### src/rtl/axis_sync_fifo.sv
`default_nettype none
// ============================================================================
// Module   : axis_sync_fifo
// Purpose  : Single-clock AXI4-Stream FIFO with synchronous flush. Ready on
//            the input side depends only on stored occupancy and the flush
//            input, so downstream back-pressure never reaches the producer
//            combinationally.
// Revision : 1.0 - initial release
// ============================================================================
module axis_sync_fifo #(
    parameter int TDATA_WIDTH = 32,
    parameter int DEPTH       = 4
) (
    input  logic                         clk_i,
    input  logic                         rst_ni,
    // input stream
    input  logic                         s_tvalid_i,
    input  logic [TDATA_WIDTH-1:0]       s_tdata_i,
    output logic                         s_tready_o,
    // output stream
    output logic                         m_tvalid_o,
    output logic [TDATA_WIDTH-1:0]       m_tdata_o,
    input  logic                         m_tready_i,
    // flush and status
    input  logic                         invalidate_i,
    output logic [$clog2(DEPTH+1)-1:0]   count_o
);

    localparam int ADDR_W = $clog2(DEPTH);
    localparam int PTR_W  = ADDR_W + 1;
    localparam int CNT_W  = $clog2(DEPTH + 1);

    // Storage is deliberately left without reset; only the pointers matter.
    logic [TDATA_WIDTH-1:0] mem_q [DEPTH];

    // Pointers carry one extra MSB so full and empty are distinguishable.
    logic [PTR_W-1:0] wptr_q, wptr_d;
    logic [PTR_W-1:0] rptr_q, rptr_d;
    logic [PTR_W-1:0] w_occ;

    logic w_empty;
    logic w_full;
    logic w_push;
    logic w_pop;

    // Occupancy and status flags derived purely from the registered pointers.
    always_comb begin
        w_occ   = wptr_q - rptr_q;
        w_empty = (wptr_q == rptr_q);
        w_full  = (wptr_q[ADDR_W-1:0] == rptr_q[ADDR_W-1:0]) &&
                  (wptr_q[PTR_W-1] != rptr_q[PTR_W-1]);
    end

    // Handshake outputs; a flush in progress blocks both sides.
    always_comb begin
        s_tready_o = !w_full && !invalidate_i;
        m_tvalid_o = !w_empty && !invalidate_i;
        m_tdata_o  = mem_q[rptr_q[ADDR_W-1:0]];
        count_o    = CNT_W'(w_occ);
        w_push     = s_tvalid_i && s_tready_o;
        w_pop      = m_tvalid_o && m_tready_i;
    end

    // Next pointer values; a flush snaps the read pointer onto the write pointer.
    always_comb begin
        wptr_d = wptr_q;
        rptr_d = rptr_q;
        if (invalidate_i) begin
            rptr_d = wptr_q;
        end else begin
            if (w_push) wptr_d = wptr_q + PTR_W'(1);
            if (w_pop)  rptr_d = rptr_q + PTR_W'(1);
        end
    end

    // Pointer registers with asynchronous reset to the empty state.
    always_ff @(posedge clk_i or negedge rst_ni) begin
        if (!rst_ni) begin
            wptr_q <= '0;
            rptr_q <= '0;
        end else begin
            wptr_q <= wptr_d;
            rptr_q <= rptr_d;
        end
    end

    // Array write on an accepted input beat.
    always_ff @(posedge clk_i) begin
        if (w_push) begin
            mem_q[wptr_q[ADDR_W-1:0]] <= s_tdata_i;
        end
    end

endmodule
`default_nettype wire

### config.mk
export PLATFORM = ihp-sg13g2
export DESIGN_NAME = axis_sync_fifo
export DESIGN_NICKNAME = d
export VERILOG_FILES = /design/src/rtl/axis_sync_fifo.sv
export SDC_FILE = /design/constraint.sdc
export NUM_CORES = 1
export LEC_CHECK = 0
export ABC_AREA = 1
export BUFFER_PORTS_ARGS = -buffer_cell sg13g2_buf_2
export CAP_MARGIN = 10
export CORE_AREA = 25 25 185 156
export CTS_CLUSTER_DIAMETER = 100
export DETAILED_ROUTE_END_ITERATION = 12
export DIE_AREA = 0 0 210 181
export PLACE_DENSITY_LB_ADDON = 0.1
export SETUP_SLACK_MARGIN = 0.4
export SKIP_LAST_GASP = 1
export SLEW_MARGIN = 20
export SYNTH_ARGS = -nofsm -noshare
export SYNTH_HDL_FRONTEND = slang
export SYNTH_SLANG_ARGS = --single-unit
### constraint.sdc
create_clock -name clk_i -period 3 [get_ports clk_i]
set_input_delay 0.6 -clock clk_i [delete_from_list [all_inputs] [get_ports clk_i]]
set_output_delay 0.6 -clock clk_i [all_outputs]
set_load 0.005 [all_outputs]
### ihp-sg13g2_excerpts/config.mk
# Some lines of ihp-sg13g2/config.mk
# The design's config.mk overrides what is set with ?=.
export DONT_USE_CELLS += \
sg13g2_lgcp_1 \
sg13g2_sighold \
sg13g2_slgcp_1 \
sg13g2_dfrbp_2
export MIN_ROUTING_LAYER    ?= Metal2
export MAX_ROUTING_LAYER    ?= Metal5
### ihp-sg13g2_excerpts/tech.lef
# Some lines of ihp-sg13g2/lef/sg13g2_tech.lef
LAYER Metal2
  TYPE ROUTING ;
  DIRECTION VERTICAL ;
  PITCH 0.48 ;
  WIDTH 0.20 ;
END Metal2
LAYER Metal3
  TYPE ROUTING ;
  DIRECTION HORIZONTAL ;
  PITCH 0.42 ;
  WIDTH 0.20 ;
END Metal3
LAYER Metal4
  TYPE ROUTING ;
  DIRECTION VERTICAL ;
  PITCH 0.48 ;
  WIDTH 0.20 ;
END Metal4
LAYER Metal5
  TYPE ROUTING ;
  DIRECTION HORIZONTAL ;
  PITCH 0.42 ;
  WIDTH 0.20 ;
END Metal5
# Some lines of ihp-sg13g2/lef/sg13g2_stdcell.lef
SITE CoreSite
  CLASS CORE ;
  SIZE 0.48 BY 3.78 ;
END CoreSite
### ihp-sg13g2_excerpts/setRC.tcl
# Some lines of ihp-sg13g2/setRC.tcl
# kohm/um and pF/um, for estimates until the routed wires are extracted.
set_layer_rc -layer Metal2 -resistance 2.53519E-03 -capacitance 1.69121E-04
set_layer_rc -layer Metal3 -resistance 1.54329E-03 -capacitance 1.82832E-04
set_layer_rc -layer Metal4 -resistance 6.31424E-04 -capacitance 1.66454E-04
set_layer_rc -layer Metal5 -resistance 6.84051E-04 -capacitance 8.57431E-05
set_wire_rc -signal -resistance 2.07259E-03 -capacitance 1.73072E-04
set_wire_rc -clock -resistance 2.48603E-03 -capacitance 1.44812E-04
### ihp-sg13g2_excerpts/cells.lib
/* An excerpt, not the whole library; the values are those that the flow read. Cells: for some kinds
   of gate, the type with the most total area after synthesis of the first run. Some cells of the
   worst setup path after synthesis of the first run are included. Delay tables are given for some
   arcs of that path, cut to the rows and columns near its slews and loads. The other tables are
   samples, cut to their first index points. Other cells, attributes and tables are omitted. */
/* ihp-sg13g2/lib/sg13g2_stdcell_typ_1p20V_25C.lib */
library (sg13g2_stdcell_typ_1p20V_25C) {
  delay_model : table_lookup;
  capacitive_load_unit (1,pf);
  leakage_power_unit : "1pW";
  time_unit : "1ns";
  voltage_unit : "1V";
  input_threshold_pct_fall : 50;
  input_threshold_pct_rise : 50;
  nom_temperature : 25;
  nom_voltage : 1.2;
  output_threshold_pct_fall : 50;
  output_threshold_pct_rise : 50;
  slew_lower_threshold_pct_fall : 20;
  slew_lower_threshold_pct_rise : 20;
  slew_upper_threshold_pct_fall : 80;
  slew_upper_threshold_pct_rise : 80;
  operating_conditions (sg13g2_stdcell_typ_1p20V_25C) {
    process : 1;
    temperature : 25;
    voltage : 1.2;
  }
  power_lut_template (POWER_7x7ds1) {
    variable_1 : input_transition_time;
    variable_2 : total_output_net_capacitance;
  }
  lu_table_template (TIMING_DELAY_7x7ds1) {
    variable_1 : input_net_transition;
    variable_2 : total_output_net_capacitance;
  }
  power_lut_template (passive_POWER_7x1ds1) {
    variable_1 : input_transition_time;
  }
  cell (sg13g2_and2_1) {
    area : 9.072;
    pin (X) {
      direction : "output";
      function : "(A*B)";
      max_capacitance : 0.3;
      timing () {
        related_pin : "B";
        timing_sense : positive_unate;
        timing_type : combinational;
        cell_rise (TIMING_DELAY_7x7ds1) {
          index_1 ("0.0966, 0.174, 0.3294");
          index_2 ("0.001, 0.0234");
          values ( \
            "0.101782, 0.171414", \
            "0.12286, 0.19369", \
            "0.153264, 0.226618" \
          );
        }
      }
    }
    pin (A) {
      direction : "input";
      capacitance : 0.00254256;
    }
    pin (B) {
      direction : "input";
      capacitance : 0.00253612;
    }
  }
  cell (sg13g2_buf_1) {
    area : 7.2576;
    pin (X) {
      direction : "output";
      function : "A";
      max_capacitance : 0.3;
      timing () {
        related_pin : "A";
        timing_sense : positive_unate;
        timing_type : combinational;
        cell_fall (TIMING_DELAY_7x7ds1) {
          index_1 ("0.0186, 0.0966, 0.174");
          index_2 ("0.001, 0.0234, 0.039");
          values ( \
            "0.0526983, 0.107891, 0.142774", \
            "0.0854813, 0.142136, 0.177085", \
            "0.105421, 0.163464, 0.198522" \
          );
        }
      }
    }
    pin (A) {
      direction : "input";
      capacitance : 0.00226339;
    }
  }
  cell (sg13g2_buf_16) {
    area : 45.36;
    cell_leakage_power : 1385.39;
    pin (X) {
      direction : "output";
      function : "A";
      max_capacitance : 4.8;
    }
    pin (A) {
      direction : "input";
      capacitance : 0.0170499;
    }
  }
  cell (sg13g2_dfrbpq_1) {
    area : 48.9888;
    cell_leakage_power : 510.516;
    pin (Q) {
      direction : "output";
      function : "IQ";
      max_capacitance : 0.3;
    }
    pin (CLK) {
      direction : "input";
      capacitance : 0.00276968;
      internal_power () {
        rise_power (passive_POWER_7x1ds1) {
          index_1 ("0.0186, 0.0966, 0.174");
          values ( \
            "0.0110468, 0.0106605, 0.0106869" \
          );
        }
      }
    }
    pin (D) {
      direction : "input";
      capacitance : 0.00141962;
    }
    pin (RESET_B) {
      direction : "input";
      capacitance : 0.00508666;
    }
    ff (IQ,IQN) {
      clear : "RESET_B'";
      clocked_on : "CLK";
      next_state : "D";
    }
  }
  cell (sg13g2_inv_1) {
    area : 5.4432;
    pin (Y) {
      direction : "output";
      function : "!(A)";
      max_capacitance : 0.3;
      timing () {
        related_pin : "A";
        timing_sense : negative_unate;
        timing_type : combinational;
        cell_rise (TIMING_DELAY_7x7ds1) {
          index_1 ("0.0966, 0.174, 0.3294");
          index_2 ("0.001, 0.0234, 0.039");
          values ( \
            "0.0398334, 0.127379, 0.172342", \
            "0.0494593, 0.16103, 0.211237", \
            "0.06145, 0.213087, 0.276414" \
          );
        }
      }
    }
    pin (A) {
      direction : "input";
      capacitance : 0.00286745;
    }
  }
  cell (sg13g2_nand2_1) {
    area : 7.2576;
    cell_leakage_power : 81.2456;
    pin (Y) {
      direction : "output";
      function : "!(A*B)";
      max_capacitance : 0.3;
      internal_power () {
        related_pin : "B";
        rise_power (POWER_7x7ds1) {
          index_1 ("0.0186, 0.0966");
          index_2 ("0.001, 0.0234, 0.039");
          values ( \
            "0.00191815, 0.00206323, 0.00203896", \
            "0.00176814, 0.00192937, 0.00193448" \
          );
        }
      }
    }
    pin (A) {
      direction : "input";
      capacitance : 0.00288593;
    }
    pin (B) {
      direction : "input";
      capacitance : 0.00297812;
    }
  }
}
## Word-level counts from Yosys, hierarchy flattened

Memories as Yosys holds them, arrays and structs flattened.
Index checks and enable logic that the tools add are counted.

- Register bits after elaboration: 6
- Memories: 1
- Output and inout port bits: 37
- Bits in writable memories: 128

Memories:

| name | words | width | rd ports | clocked after memory_dff | wr ports | line | text |
|---|---|---|---|---|---|---|---|
| mem_q | 4 | 32 | 1 | 0 | 1 | 34 | `logic [TDATA_WIDTH-1:0] mem_q [DEPTH];` |

- Equal/unequal tests: 3
- Bitwise gates (word level): 1
- Add/sub/neg operators: 3
- Reductions and logical operators: 10
- Multiplexer cells: 4

Operator list:

| operator | count |
|---|---|
| adder 3 x 1 -> 3 bit (second input constant) | 2 |
| two-way mux 3 bit | 2 |
| logical AND 1 bit | 5 |
| equality test 3 bit | 1 |
| logical NOT 1 bit | 3 |
| subtractor 3 bit | 1 |
| equality test 2 bit | 1 |
| two-way mux 1 bit | 2 |
| AND reduction 2 bit | 1 |
| nonzero test 2 bit | 1 |
| inequality test 1 bit | 1 |
| NOT 1 bit | 1 |

## Longest topological paths before layout

Gate-level depths: netlist of the first run.

- Word-level depth: 7
- Gate-level depth with buffers: 9
- Depth with buffers taken out: 7

## Worst setup path before layout of the first run

OpenSTA, ideal clock, no wires.

- Path type: in2out
- Start point: input port invalidate_i
- End point: output port m_tvalid_o
- Stages on the path: 3
- Path slack: 1.450 ns
- Buffers on the path: 1
- Arrival time: 0.950 ns
- Path through: buf_1 -> inv_1 -> and2_1

- Cells in the longest elaborated chain, start to end: 2

RTL lines:

| item | line | text |
|---|---|---|
| start: declaration | 25 | `input logic invalidate_i,` |
| logical NOT 1 bit | 57 | `m_tvalid_o = !w_empty && !invalidate_i;` |
| logical AND 1 bit | 57 |  |
| end: declaration | 21 | `output logic m_tvalid_o,` |

Every way passes these cells.

## Final worst setup path of the first run

- Start point: register rptr_q[1]
- End point: output port m_tdata_o[8]

- Cells in the longest elaborated chain, start to end: 1

RTL lines:

| item | line | text |
|---|---|---|
| start: declaration | 38 | `logic [PTR_W-1:0] rptr_q, rptr_d;` |
| start signal: assignment | 83 | `rptr_q <= rptr_d;` |
| memory read (4 x 32 bit) | -- |  |
| end: declaration | 22 | `output logic [TDATA_WIDTH-1:0] m_tdata_o,` |

Every way passes these cells.

## Use of the excerpt's cells after synthesis of the first run

Cells by type:

| cell type | count | area of all instances (µm²) |
|---|---|---|
| dfrbpq_1 | 134 | 6564.5 |
| nand2_1 | 214 | 1553.1 |
| buf_16 | 17 | 771.1 |
| buf_1 | 30 | 217.7 |
| inv_1 | 11 | 59.9 |
| and2_1 | 1 | 9.1 |
| other types (17) | 363 | 3701.9 |
| total | 770 | 12877.3 |

## Slew, load and delay along the worst setup path after synthesis of the first run

OpenSTA, ideal clock, no wires.

- Path type: in2out
- Arrival at the input port: 0.6000 ns

Arcs:

| cell type | timing arc | edge in and out | input slew (ns) | fanout | output load (pF) | cell delay (ns) | arrival at the output (ns) |
|---|---|---|---|---|---|---|---|
| buf_1 | A->X | fall->fall | 0.0000 | 9 | 0.0298 | 0.1139 | 0.7139 |
| inv_1 | A->Y | fall->rise | 0.0986 | 7 | 0.0212 | 0.1197 | 0.8336 |
| and2_1 | B->X | rise->rise | 0.1028 | 1 | 0.0050 | 0.1159 | 0.9496 |

- Arrival time: 0.9496 ns
- Required time: 2.4000 ns
- Path slack: 1.4504 ns

==> qor.yml, run 1 <==
outcome:
  outcome: "finished, violations left"
  violations: "fanout limit"
worst_setup_path:
  cp_common_cell: "buf_1"
  critPathBufInv: 5
  cp_cell_sequence: "buf_1, nand2_1, inv_1, buf_1, buf_1, a22oi_1, o21ai_1, buf_2"
  worst_setup_path_start_kind: "flop"
  reg2reg_slack_ns: 0.98
  critical_path_class: "reg2out"
  end_kind: "output pin"
  cp_max_fo: 8
  cpPeakStageDelay_ns: 0.26
  cp.arrival_ns: 1.70
  crit_family: "buffers and inverters"
  worst_path_max_delay_cell: "buf_1"
  cp.required_ns: 2.40
synthesis:
  syn-instance-count: 770
  yosysSeqAreaShare_pct: 51.0
  ys_ff_latch: 134
  synth_area_leaders: "dfrbpq_1 51%, nand2_1 12%, nand3_1 9.4%"
  ys.flop_type: "dfrbpq_1"
  syn_area_um2: 12900
  synth_common_cells: "214 x nand2_1, 134 x dfrbpq_1, 133 x nand3_1"
  synth_top_area_cell: "dfrbpq_1"
  yosysWarnings: 1
  yosysMostFrequentCell: "nand2_1"
  post_synth.cell_area_avg_um2: 16.7
  synthDistinctLibCells: 23
  synth_top_area_share_pct: 51.0
clocking:
  cts_htree_levels: 5
  cts_tree: "done"
  clockBufferDepth: 3
  ctsResizeCount: 0
  cts_root_buf: "buf_8"
  cts_sinks: 134
  cts_setup_buffers: 0
  clkLatencyLatePin_ns: 0.36
  path_clk_slew_ns: 0.02
  cts_buffers: 49
  cts_hold_buf: 0
routing:
  dr.pass1.iters: 5
  via_per_inst: 5.71
  via_count: 5962
  top_layer: "Metal5"
  wl_metal4_um: 791
  drtIter0Drc: 338
  antenna_left: 0
  metal3WireLength_um: 11500
  drt-wirelength-per-cell_um: 24.3
  wirelength_metal2_um: 13100
  drc: 0
  routed_wl_um: 25400
floorplan:
  rows: 34
  die_w_um: 210
  ios: 74
  initial_core_util_pct: 62.9
  die_height_um: 181
  coreArea_um2: 20500
  n_tap_cell: 0
  dieArea_um2: 38000
sta:
  rsz0062_at_grt: "false"
  skew_ns: 0.00846
  fin_setup_tns_ns: 0
  fmax_mhz: 435
  drv_slew: 0
  final_hold_viol_count: 0
  maxSlewHeadroom_pct: 72.2
  min_period_over_period_pct: 76.6
  drv_fanout: 1
  setup_ws_ns: 0.701
  setup_viol: 0
  period_minus_slack_ns: 2.30
  tightest_slew_ns: 0.698
place:
  portBuffers: 73
  dp.cells: 989
  gp_congestion: 0.486
  place_hpwl_um: 19000
  dpl_worst_slack_ns: 0.978
final_layout:
  syn_to_final_growth_pct: 18.5
  fin_cells: 1044
  drive_gt1_share_pct: 17.5
  diodes: 0
  nFillCells: 938
  fin_nets: 1077
global_route:
  overflow: 0
  antenna_found_initial: 0
  grt_pass1_wl_um: 40200
  track_usage_pct: 8.85
  grt_max_degree: 17
  grt_pass1_vias: 6072
hold_path:
  hold_path.class: "reg2reg"
power:
  p_leak_uw: 0.424
  p_total_uw: 8320
  ir_drop_mv: 12.9
  power_density_nw_per_um2: 545
flow_run:
  cap_violations: 0
-- through the flow --
stage / area [µm²] / utilization, % / hold slack, ns
4_1_cts: 15300 / 74.5 / 0.290
3_5_place_dp: 13700 / 67.0 / 0.282
5_1_grt: 15300 / 74.5 / 0.303
6_report: 15300 / 74.5 / 0.290
3_3_place_gp: 13700 / 67.0 / 0.279
2_1_floorplan: 13800 / - / 0.268
-- routing by layer --
| metal | vias to the layer above | GRT usage (%) |
|---|---|---|
| Metal4 | 2 | 0 |
| Metal5 | - | 0 |
| Metal3 | 169 | 14.3 |
| Metal2 | 2710 | 21.8 |
| Metal1 | 3081 | - |
-- registers in the layout, summed over array words and instances (netlist names) --
signal	cells
wptr_q	3
mem_q	128
rptr_q	3
-- power by group --
group / total [µW] / switching (µW) / internal, µW
Clock: 2240 / 653 / 1580
Combinational: 2250 / 1330 / 923
Sequential: 3830 / 316 / 3520
Total: 8320 / 2300 / 6020
-- cells in the final DEF (no fill, tap or decap), drive strengths merged, types with 5 or more instances in the layout --
| cell | netlist | routed |
|---|---|---|
| a22oi | 34 | 34 |
| xnor2 | 5 | 5 |
| o21ai | 68 | 68 |
| nand2b | 32 | 32 |
| inv | 11 | 17 |
| dfrbpq | 134 | 134 |
| nand3 | 133 | 133 |
| nor2 | 6 | 6 |
| nand2 | 270 | 270 |
| tiehi | 1 | 128 |
| buf | 64 | 205 |
-- cell families (layout without fill, tap and decap cells) --
kind of cell,after synthesis,after routing,synth area share (%)
buffers and inverters,75,222,11.0
other,1,128,0.0564
AOI/OAI and AO/OA,104,104,7.80
xor gates and xnor gates,6,6,0.676
DFF,134,134,51.0
and+or+nand+nor,450,450,29.5
-- final cells by class --
class / count / area [µm²] / area share (%)
clock buffers: 49 / 1500 / 9.86
multi-input cells: 560 / 4900 / 32.1
clock inverters: 6 / 32.7 / 0.214
flip-flops and latches: 134 / 6560 / 43.0
tie cells: 128 / 929 / 6.09
inverters: 11 / 59.9 / 0.392
repair buffers: 156 / 1280 / 8.36
-- worst register-to-register path, stage by stage (launching register included) --
cell,delay [ns]
dfrbpq_1,0.27
nor2b_1,0.38
nand4_1,0.68
buf_1,0.22
buf_1,0.23
nand2_2,0.06
nand2_1,0.06
-- final timing paths --
check / startpoint / end / cells past startpoint
hold reg to reg: mem_q[0][2] / mem_q[0][2] / 2
max in group asynchronous: rst_ni / wptr_q[2] / 1
min in group asynchronous: rst_ni / wptr_q[0] / 1
setup / recovery: rptr_q[1] / m_tdata_o[8] / 8
setup reg to reg: wptr_q[0] / mem_q[1][7] / 6
hold / removal: mem_q[0][2] / mem_q[0][2] / 2
No activity file was read; power rests on OpenSTA's default activity.
==> run 2, diff against run 1 <==
Settings changed: ABC_AREA 1 to 0, CORE_AREA 25 25 185 156 to 25 25 189 160, DIE_AREA 0 0 210 181 to 0 0 214 185.
Clock period 3 ns to 1.86 ns, I/O delays scaled along.
==> run 2 against run 1 <==
  * The run still ends with fanout limit unresolved
  * Sequential cell count stayed put
  * Global-route usage decreased by 1.9 points
  * Clock skew is 0.0031 ns lower
  * Non-clock buffer count decreased by 10
  * Routed wire length decreased by 18%
  * Sequential share of layout area grew 1.1 points
  * Die area increased by 4.2%
  * Sequential power grew 68%
  * Core utilization decreased by 5.5 points
  * Combinational power is 81% higher
  * Largest power group unchanged
==> qor.yml, run 2 <==
sta:
  tightest_slew_ns: 0.230  # -0.468 ns
  fin_setup_tns_ns: 0  # unchanged
  rsz0062_at_grt: "true"
  fmax_mhz: 646
  maxSlewHeadroom_pct: 90.8  # +19 points
  period_minus_slack_ns: 1.55
  drv_fanout: 1  # unchanged
  drv_slew: 0  # unchanged
  setup_viol: 0  # unchanged
  min_period_over_period_pct: 83.2
  final_hold_viol_count: 0  # unchanged
  skew_ns: 0.00532  # -0.00315 ns
clocking:
  clkLatencyLatePin_ns: 0.37  # about the same
  cts_root_buf: "buf_8"
  cts_htree_levels: 5  # unchanged
  cts_tree: "done"
  clockBufferDepth: 3  # unchanged
  cts_buffers: 49  # unchanged
  cts_sinks: 134  # unchanged
  path_clk_slew_ns: 0.03  # about the same
synthesis:
  synth_area_leaders: "dfrbpq_1 60%, mux2_1 21%, mux4_1 11%"
  yosysWarnings: 1  # unchanged
  post_synth.cell_area_avg_um2: 29.3  # +75%
  synth_top_area_share_pct: 59.7  # +8.7 points
  yosysSeqAreaShare_pct: 59.7  # +8.7 points
  ys.flop_type: "dfrbpq_1"
  syn_area_um2: 11000  # -15%
  synthDistinctLibCells: 29  # +26%
  synth_top_area_cell: "dfrbpq_1"
  syn-instance-count: 375  # -51%
  yosysMostFrequentCell: "dfrbpq_1"
  synth_common_cells: "134 x dfrbpq_1, 127 x mux2_1, 32 x mux4_1"
  ys_ff_latch: 134  # unchanged
final_layout:
  multi_input_comb_area_um2: 4140  # -15%
  fin_util_pct: 69.0  # -5.5 points
  largest_reg_flops: 128  # unchanged
  nFillCells: 930  # -0.85%
  mostFrequentLayoutCells: "133 x dfrbpq_1, 128 x tiehi, 127 x mux2_1, 84 x buf_2, 51 x buf_8"
  fin_nets: 711  # -34%
  drive_gt1_share_pct: 25.7  # +8.1 points
  regArea_um2: 6570  # about the same
  syn_to_final_growth_pct: 35.4
  diodes: 0  # unchanged
  final_common_cell: "dfrbpq_1"
power:
  p_leak_uw: 0.551  # +30%
  power_density_nw_per_um2: 947  # +74%
  ir_drop_mv: 11.1  # -14%
routing:
  drtIter0Drc: 199  # -41%
  dr.pass1.iters: 4  # -1
  routed_wl_um: 20800  # -18%
  via_per_inst: 5.62  # -1.6%
  drt-wirelength-per-cell_um: 30.7  # +26%
  via_count: 3808  # -36%
  antenna_left: 0  # unchanged
  drc: 0  # unchanged
hold_path:
  worstHoldPathCells: 2  # unchanged
  hold_path.class: "in2reg"
outcome:
  outcome: "finished, violations left"
  violations: "fanout limit"
flow_run:
  cap_violations: 0  # unchanged
worst_setup_path:
  critPathBufInv: 2  # -3
  cp.arrival_ns: 1.18  # -0.52 ns
  cp.depth: 3  # -5
  timing.rr.end: "mem_q[1][1]"
  end_kind: "output pin"
  cp_max_fo: 6  # -2
  cp_cell_sequence: "buf_4, mux4_1, buf_2"
  r2r-start: "rptr_q[0]"
  reg2reg_depth: 8  # +2
  worst_path_max_delay_cell: "mux4_1"
  cp.required_ns: 1.49  # -0.91 ns
  critical_path_class: "reg2out"
  worst_setup_path_start_kind: "flop"
  cpPeakStageDelay_ns: 0.27  # about the same
  reg2reg_slack_ns: 0.41  # -0.57 ns
  crit_family: "buffers and inverters"
  crit_end: "m_tdata_o[4]"
  critPathLaunch: "rptr_q[0]"
place:
  gp_congestion: 0.508  # +4.5%
  place_hpwl_um: 14600  # -23%
  portBuffers: 73  # unchanged
global_route:
  antenna_found_initial: 0  # unchanged
  overflow: 0  # unchanged
  grt_pass1_vias: 4222  # -30%
  grt_max_degree: 17  # unchanged
  track_usage_pct: 6.97  # -1.9 points
  grt_pass1_wl_um: 31000  # -23%
floorplan:
  dieArea_um2: 39600  # +4.2%
  n_tap_cell: 0  # unchanged
  ios: 74  # unchanged
  initial_core_util_pct: 50.9  # -12 points
  coreArea_um2: 21600  # +5.4%
  die_height_um: 185  # +2.2%
  die_w_um: 214  # +1.9%
  rows: 35  # +2.9%
==> run 2: worst min-delay path by stage <==
stage               slack, ns            to           from
finish                   0.22  mem_q[3][22]  s_tdata_i[22]
global placement         0.31   mem_q[1][0]    mem_q[1][0]
floorplan                0.30   mem_q[1][0]    mem_q[1][0]
CTS                      0.20  mem_q[3][22]  s_tdata_i[22]
detailed placement       0.31  mem_q[0][17]   mem_q[0][17]
global route             0.20  mem_q[3][23]  s_tdata_i[23]
==> run 2: repair_timing <==
item,CTS,global route
endpoints found under the setup margin,142,100
hold buffers,0,0
setup buffers,15,19
pin swaps,6,4
gates resized for setup,48,23
==> run 2: cell families (layout without fill, tap and decap cells) <==
| family | Yosys count | after routing | share of synthesized area, % |
|---|---|---|---|
| buf+inv | 29 | 205 | 2.84 |
| compound gates | 5 | 5 | 0.561 |
| xor+xnor | 9 | 9 | 1.19 |
| simple gates | 36 | 36 | 3.27 |
| other cells | 1 | 128 | 0.0660 |
| mux | 161 | 161 | 32.4 |
| flops | 134 | 134 | 59.7 |
==> run 2: where the power goes <==
| group | internal, µW | switching (µW) |
|---|---|---|
| Clock | 2550 | 1050 |
| Combinational | 2650 | 1430 |
| Sequential | 5880 | 550 |
==> run 2: per-layer routing <==
| metal | global-route usage (%) | share of wire, % | vias to the layer above | wire, µm |
|---|---|---|---|---|
| Metal2 | 17.0 | 55 | 1757 | 11300 |
| Metal3 | 11.5 | 45 | 31 | 9280 |
| Metal1 | - | - | 2020 | - |
| Metal4 | 0 | 0.81 | 0 | 169 |
| Metal5 | 0 | 0 | - | 0 |
==> run 2: final cells by class <==
type                            count  area share, %
Clock buffer                       49           10.1
Clock inverter                      6          0.219
Inverter                            4          0.146
Multi-Input combinational cell    211           27.8
Sequential cell                   134           44.1
Tie cell                          128           6.24
Timing Repair Buffer              146           11.4
==> run 2: through the flow <==
step	total power, µW	area [µm²]	std cells	setup slack [ns]	hold WS [ns]
2_1_floorplan	8740	11900	502	0.445	0.299
3_3_place_gp	9920	12600	589	0.249	0.308
3_5_place_dp	10000	12600	589	0.215	0.310
4_1_cts	14000	14500	659	0.271	0.197
5_1_grt	14700	14900	678	0.240	0.197
6_report	14100	14900	678	0.312	0.218
==> run 2: worst reg2reg max path: cells and delay by family, from the launching register on <==
family | cells | stage delay, ns
buf+inv | 4 | 0.45
simple gates | 2 | 0.32
flops | 1 | 0.26
mux | 1 | 0.17
xor+xnor | 1 | 0.15
==> run 3, diff against run 2 <==
Clock period 1.86 ns to 1.3 ns, I/O delays scaled along.
==> run 3 against run 2 <==
  * The flow finishes with violations (fanout limit, setup timing)
  * Cell count increased by 2.7%
  * Cell area rose by 7.5%
  * Worst setup slack worse by 0.48 ns
  * Count of clock-buffer cells in the layout unchanged
  * Sequential share of layout area decreased by 3.0 points
  * Global-route usage grew 0.31 points
  * Die area did not move
  * Clock power grew 43%
  * Register-to-register slack got worse by 0.58 ns
  * Critical path depth grew 7
  * Critical path type is now reg2reg
  * Critical endpoint is now mem_q[1][28]
  * Highest routed layer is now Metal5
==> qor.yml, run 3 (synthesis gave the netlist of run 2 again) <==
outcome:
  outcome: "finished, violations left"
  violations: "fanout limit, setup timing"
worst_setup_path:
  cpPeakStageDelay_ns: 0.19  # -0.08 ns
  worst_setup_path_start_kind: "flop"
  critPathBufInv: 6  # +4
  critical_path_class: "reg2reg"
  cp.required_ns: 1.54  # +0.05 ns
  critPathLaunch: "rptr_q[0]"
  timing.rr.end: "mem_q[1][28]"
  cp_max_fo: 6  # unchanged
  r2r-start: "rptr_q[0]"
  worst_path_max_delay_cell: "dfrbpq_2"
  cp_cell_sequence: "buf_1, xor2_1, buf_2, buf_1, nand3b_1, and4_1, buf_8, buf_8, buf_16, mux2_1"
  reg2reg_slack_ns: -0.17  # -0.58 ns
  cp.arrival_ns: 1.71  # +0.53 ns
  reg2reg_depth: 10  # +2
  end_kind: "flop"
  crit_family: "buffers and inverters"
power:
  p_leak_uw: 0.521  # -5.4%
  power_density_nw_per_um2: 1330  # +41%
  ir_drop_mv: 16.2  # +46%
sta:
  fin_setup_tns_ns: -17.66  # -17.66 ns
  drv_slew: 0  # unchanged
  skew_ns: 0.00842  # +0.00311 ns
  period_minus_slack_ns: 1.47
  min_period_over_period_pct: 113
  setup_ws_ns: -0.170  # -0.482 ns
  final_hold_viol_count: 0  # unchanged
  fmax_mhz: 680
  drv_fanout: 1  # unchanged
  maxSlewHeadroom_pct: 91.3  # +0.52 points
  rsz0062_at_grt: "true"
  setup_viol: 165  # +165
  tightest_slew_ns: 0.217  # -0.0131 ns
clocking:
  cts_buffers: 49  # unchanged
  cts_htree_levels: 5  # unchanged
  clkLatencyLatePin_ns: 0.37  # about the same
  cts_root_buf: "buf_8"
  path_clk_slew_ns: 0.03  # about the same
  clockBufferDepth: 3  # unchanged
  cts_sinks: 134  # unchanged
  cts_tree: "done"
hold_path:
  min_to: "mem_q[3][2]"
  hold_path.class: "in2reg"
  worstHoldPathCells: 2  # unchanged
  min_from: "s_tdata_i[2]"
final_layout:
  regArea_um2: 6570  # about the same
  final_common_cell: "dfrbpq_1"
  diodes: 0  # unchanged
  syn_to_final_growth_pct: 45.6
  fin_cells: 696  # +2.7%
  largest_reg_flops: 128  # unchanged
  drive_gt1_share_pct: 30.9  # +5.2 points
  mostFrequentLayoutCells: "130 x dfrbpq_1, 128 x tiehi, 127 x mux2_1, 89 x buf_2, 61 x buf_8"
  multi_input_comb_area_um2: 4170  # +0.75%
  fin_area_um2: 16000  # +7.5%
  nFillCells: 816  # -12%
  fin_nets: 729  # +2.5%
place:
  placed_area_um2: 12900  # +2.0%
  place_hpwl_um: 14400  # -1.3%
  portBuffers: 73  # unchanged
  gp_congestion: 0.503  # -1.1%
  dp.cells: 597  # +1.4%
floorplan:
  n_tap_cell: 0  # unchanged
  ios: 74  # unchanged
  initial_core_util_pct: 50.9  # unchanged
  die_w_um: 214  # unchanged
  die_height_um: 185  # unchanged
  dieArea_um2: 39600  # unchanged
  coreArea_um2: 21600  # unchanged
  rows: 35  # unchanged
routing:
  wirelength_metal2_um: 11700  # +3.5%
  metal3WireLength_um: 9390  # +1.2%
  drt-wirelength-per-cell_um: 30.7  # +0.21%
  routed_wl_um: 21400  # +2.9%
  via_per_inst: 5.58  # -0.64%
  via_count: 3884  # +2.0%
  dr.pass1.iters: 4  # unchanged
  drc: 0  # unchanged
  antenna_left: 0  # unchanged
  drtIter0Drc: 197  # -1.0%
  wl_metal4_um: 246  # +46%
global_route:
  antenna_found_initial: 0  # unchanged
  overflow: 0  # unchanged
  grt_pass1_vias: 4408  # +4.4%
  grt_pass1_wl_um: 32400  # +4.3%
  grt_max_degree: 17  # unchanged
  track_usage_pct: 7.28  # +0.31 points
flow_run:
  cap_violations: 0  # unchanged
run 3: routing by layer:
metal | vias to the layer above | GRT usage, % | share of wire [%]
Metal4 | 2 | 0.191 | 1.2
Metal5 | - | 0 | 0.047
Metal3 | 43 | 11.6 | 44
Metal1 | 2055 | - | -
Metal2 | 1784 | 18.0 | 55
run 3: metrics by stage:
stage               setup WS, ns  util (%)  hold WS, ns  power (µW)
floorplan                -0.0288         -        0.298       12700
global placement          0.0307      59.7        0.308       14400
detailed placement       0.00505      59.7        0.309       14500
CTS                       -0.118      72.2       0.0877       20900
global route              -0.244      74.2       0.0772       22300
finish                    -0.170      74.2        0.103       21400
run 3: layout make-up:
| type | instances | area share [%] |
|---|---|---|
| inverters | 4 | 0.136 |
| clock inverters | 6 | 0.204 |
| multi-input cells | 211 | 26.0 |
| tie cells | 128 | 5.80 |
| repair buffers | 164 | 17.4 |
| clock buffers | 49 | 9.39 |
| flip-flops and latches | 134 | 41.0 |
run 3: worst max path at each step:
stage / endpoint / slack, ns / depth (start not counted)
after global routing: mem_q[1][12] / -0.24 / 10
final: mem_q[1][28] / -0.17 / 10
after global placement: m_tdata_o[18] / 0.03 / 5
after floorplan: mem_q[2][10] / -0.03 / 6
after CTS: m_tdata_o[10] / -0.12 / 5
after detailed placement: mem_q[1][29] / 0.005 / 7
run 3: what timing repair did:
item	CTS	global route
setup buffers	30	14
pin swaps	12	5
hold buffers	0	0
endpoints found under the setup margin	171	171
resized for setup	98	30
run 3: report_power, final:
part	total, µW	switching [µW]	internal [µW]
logic	7050	2340	4710
clock network	5160	1510	3650
registers	9160	741	8420
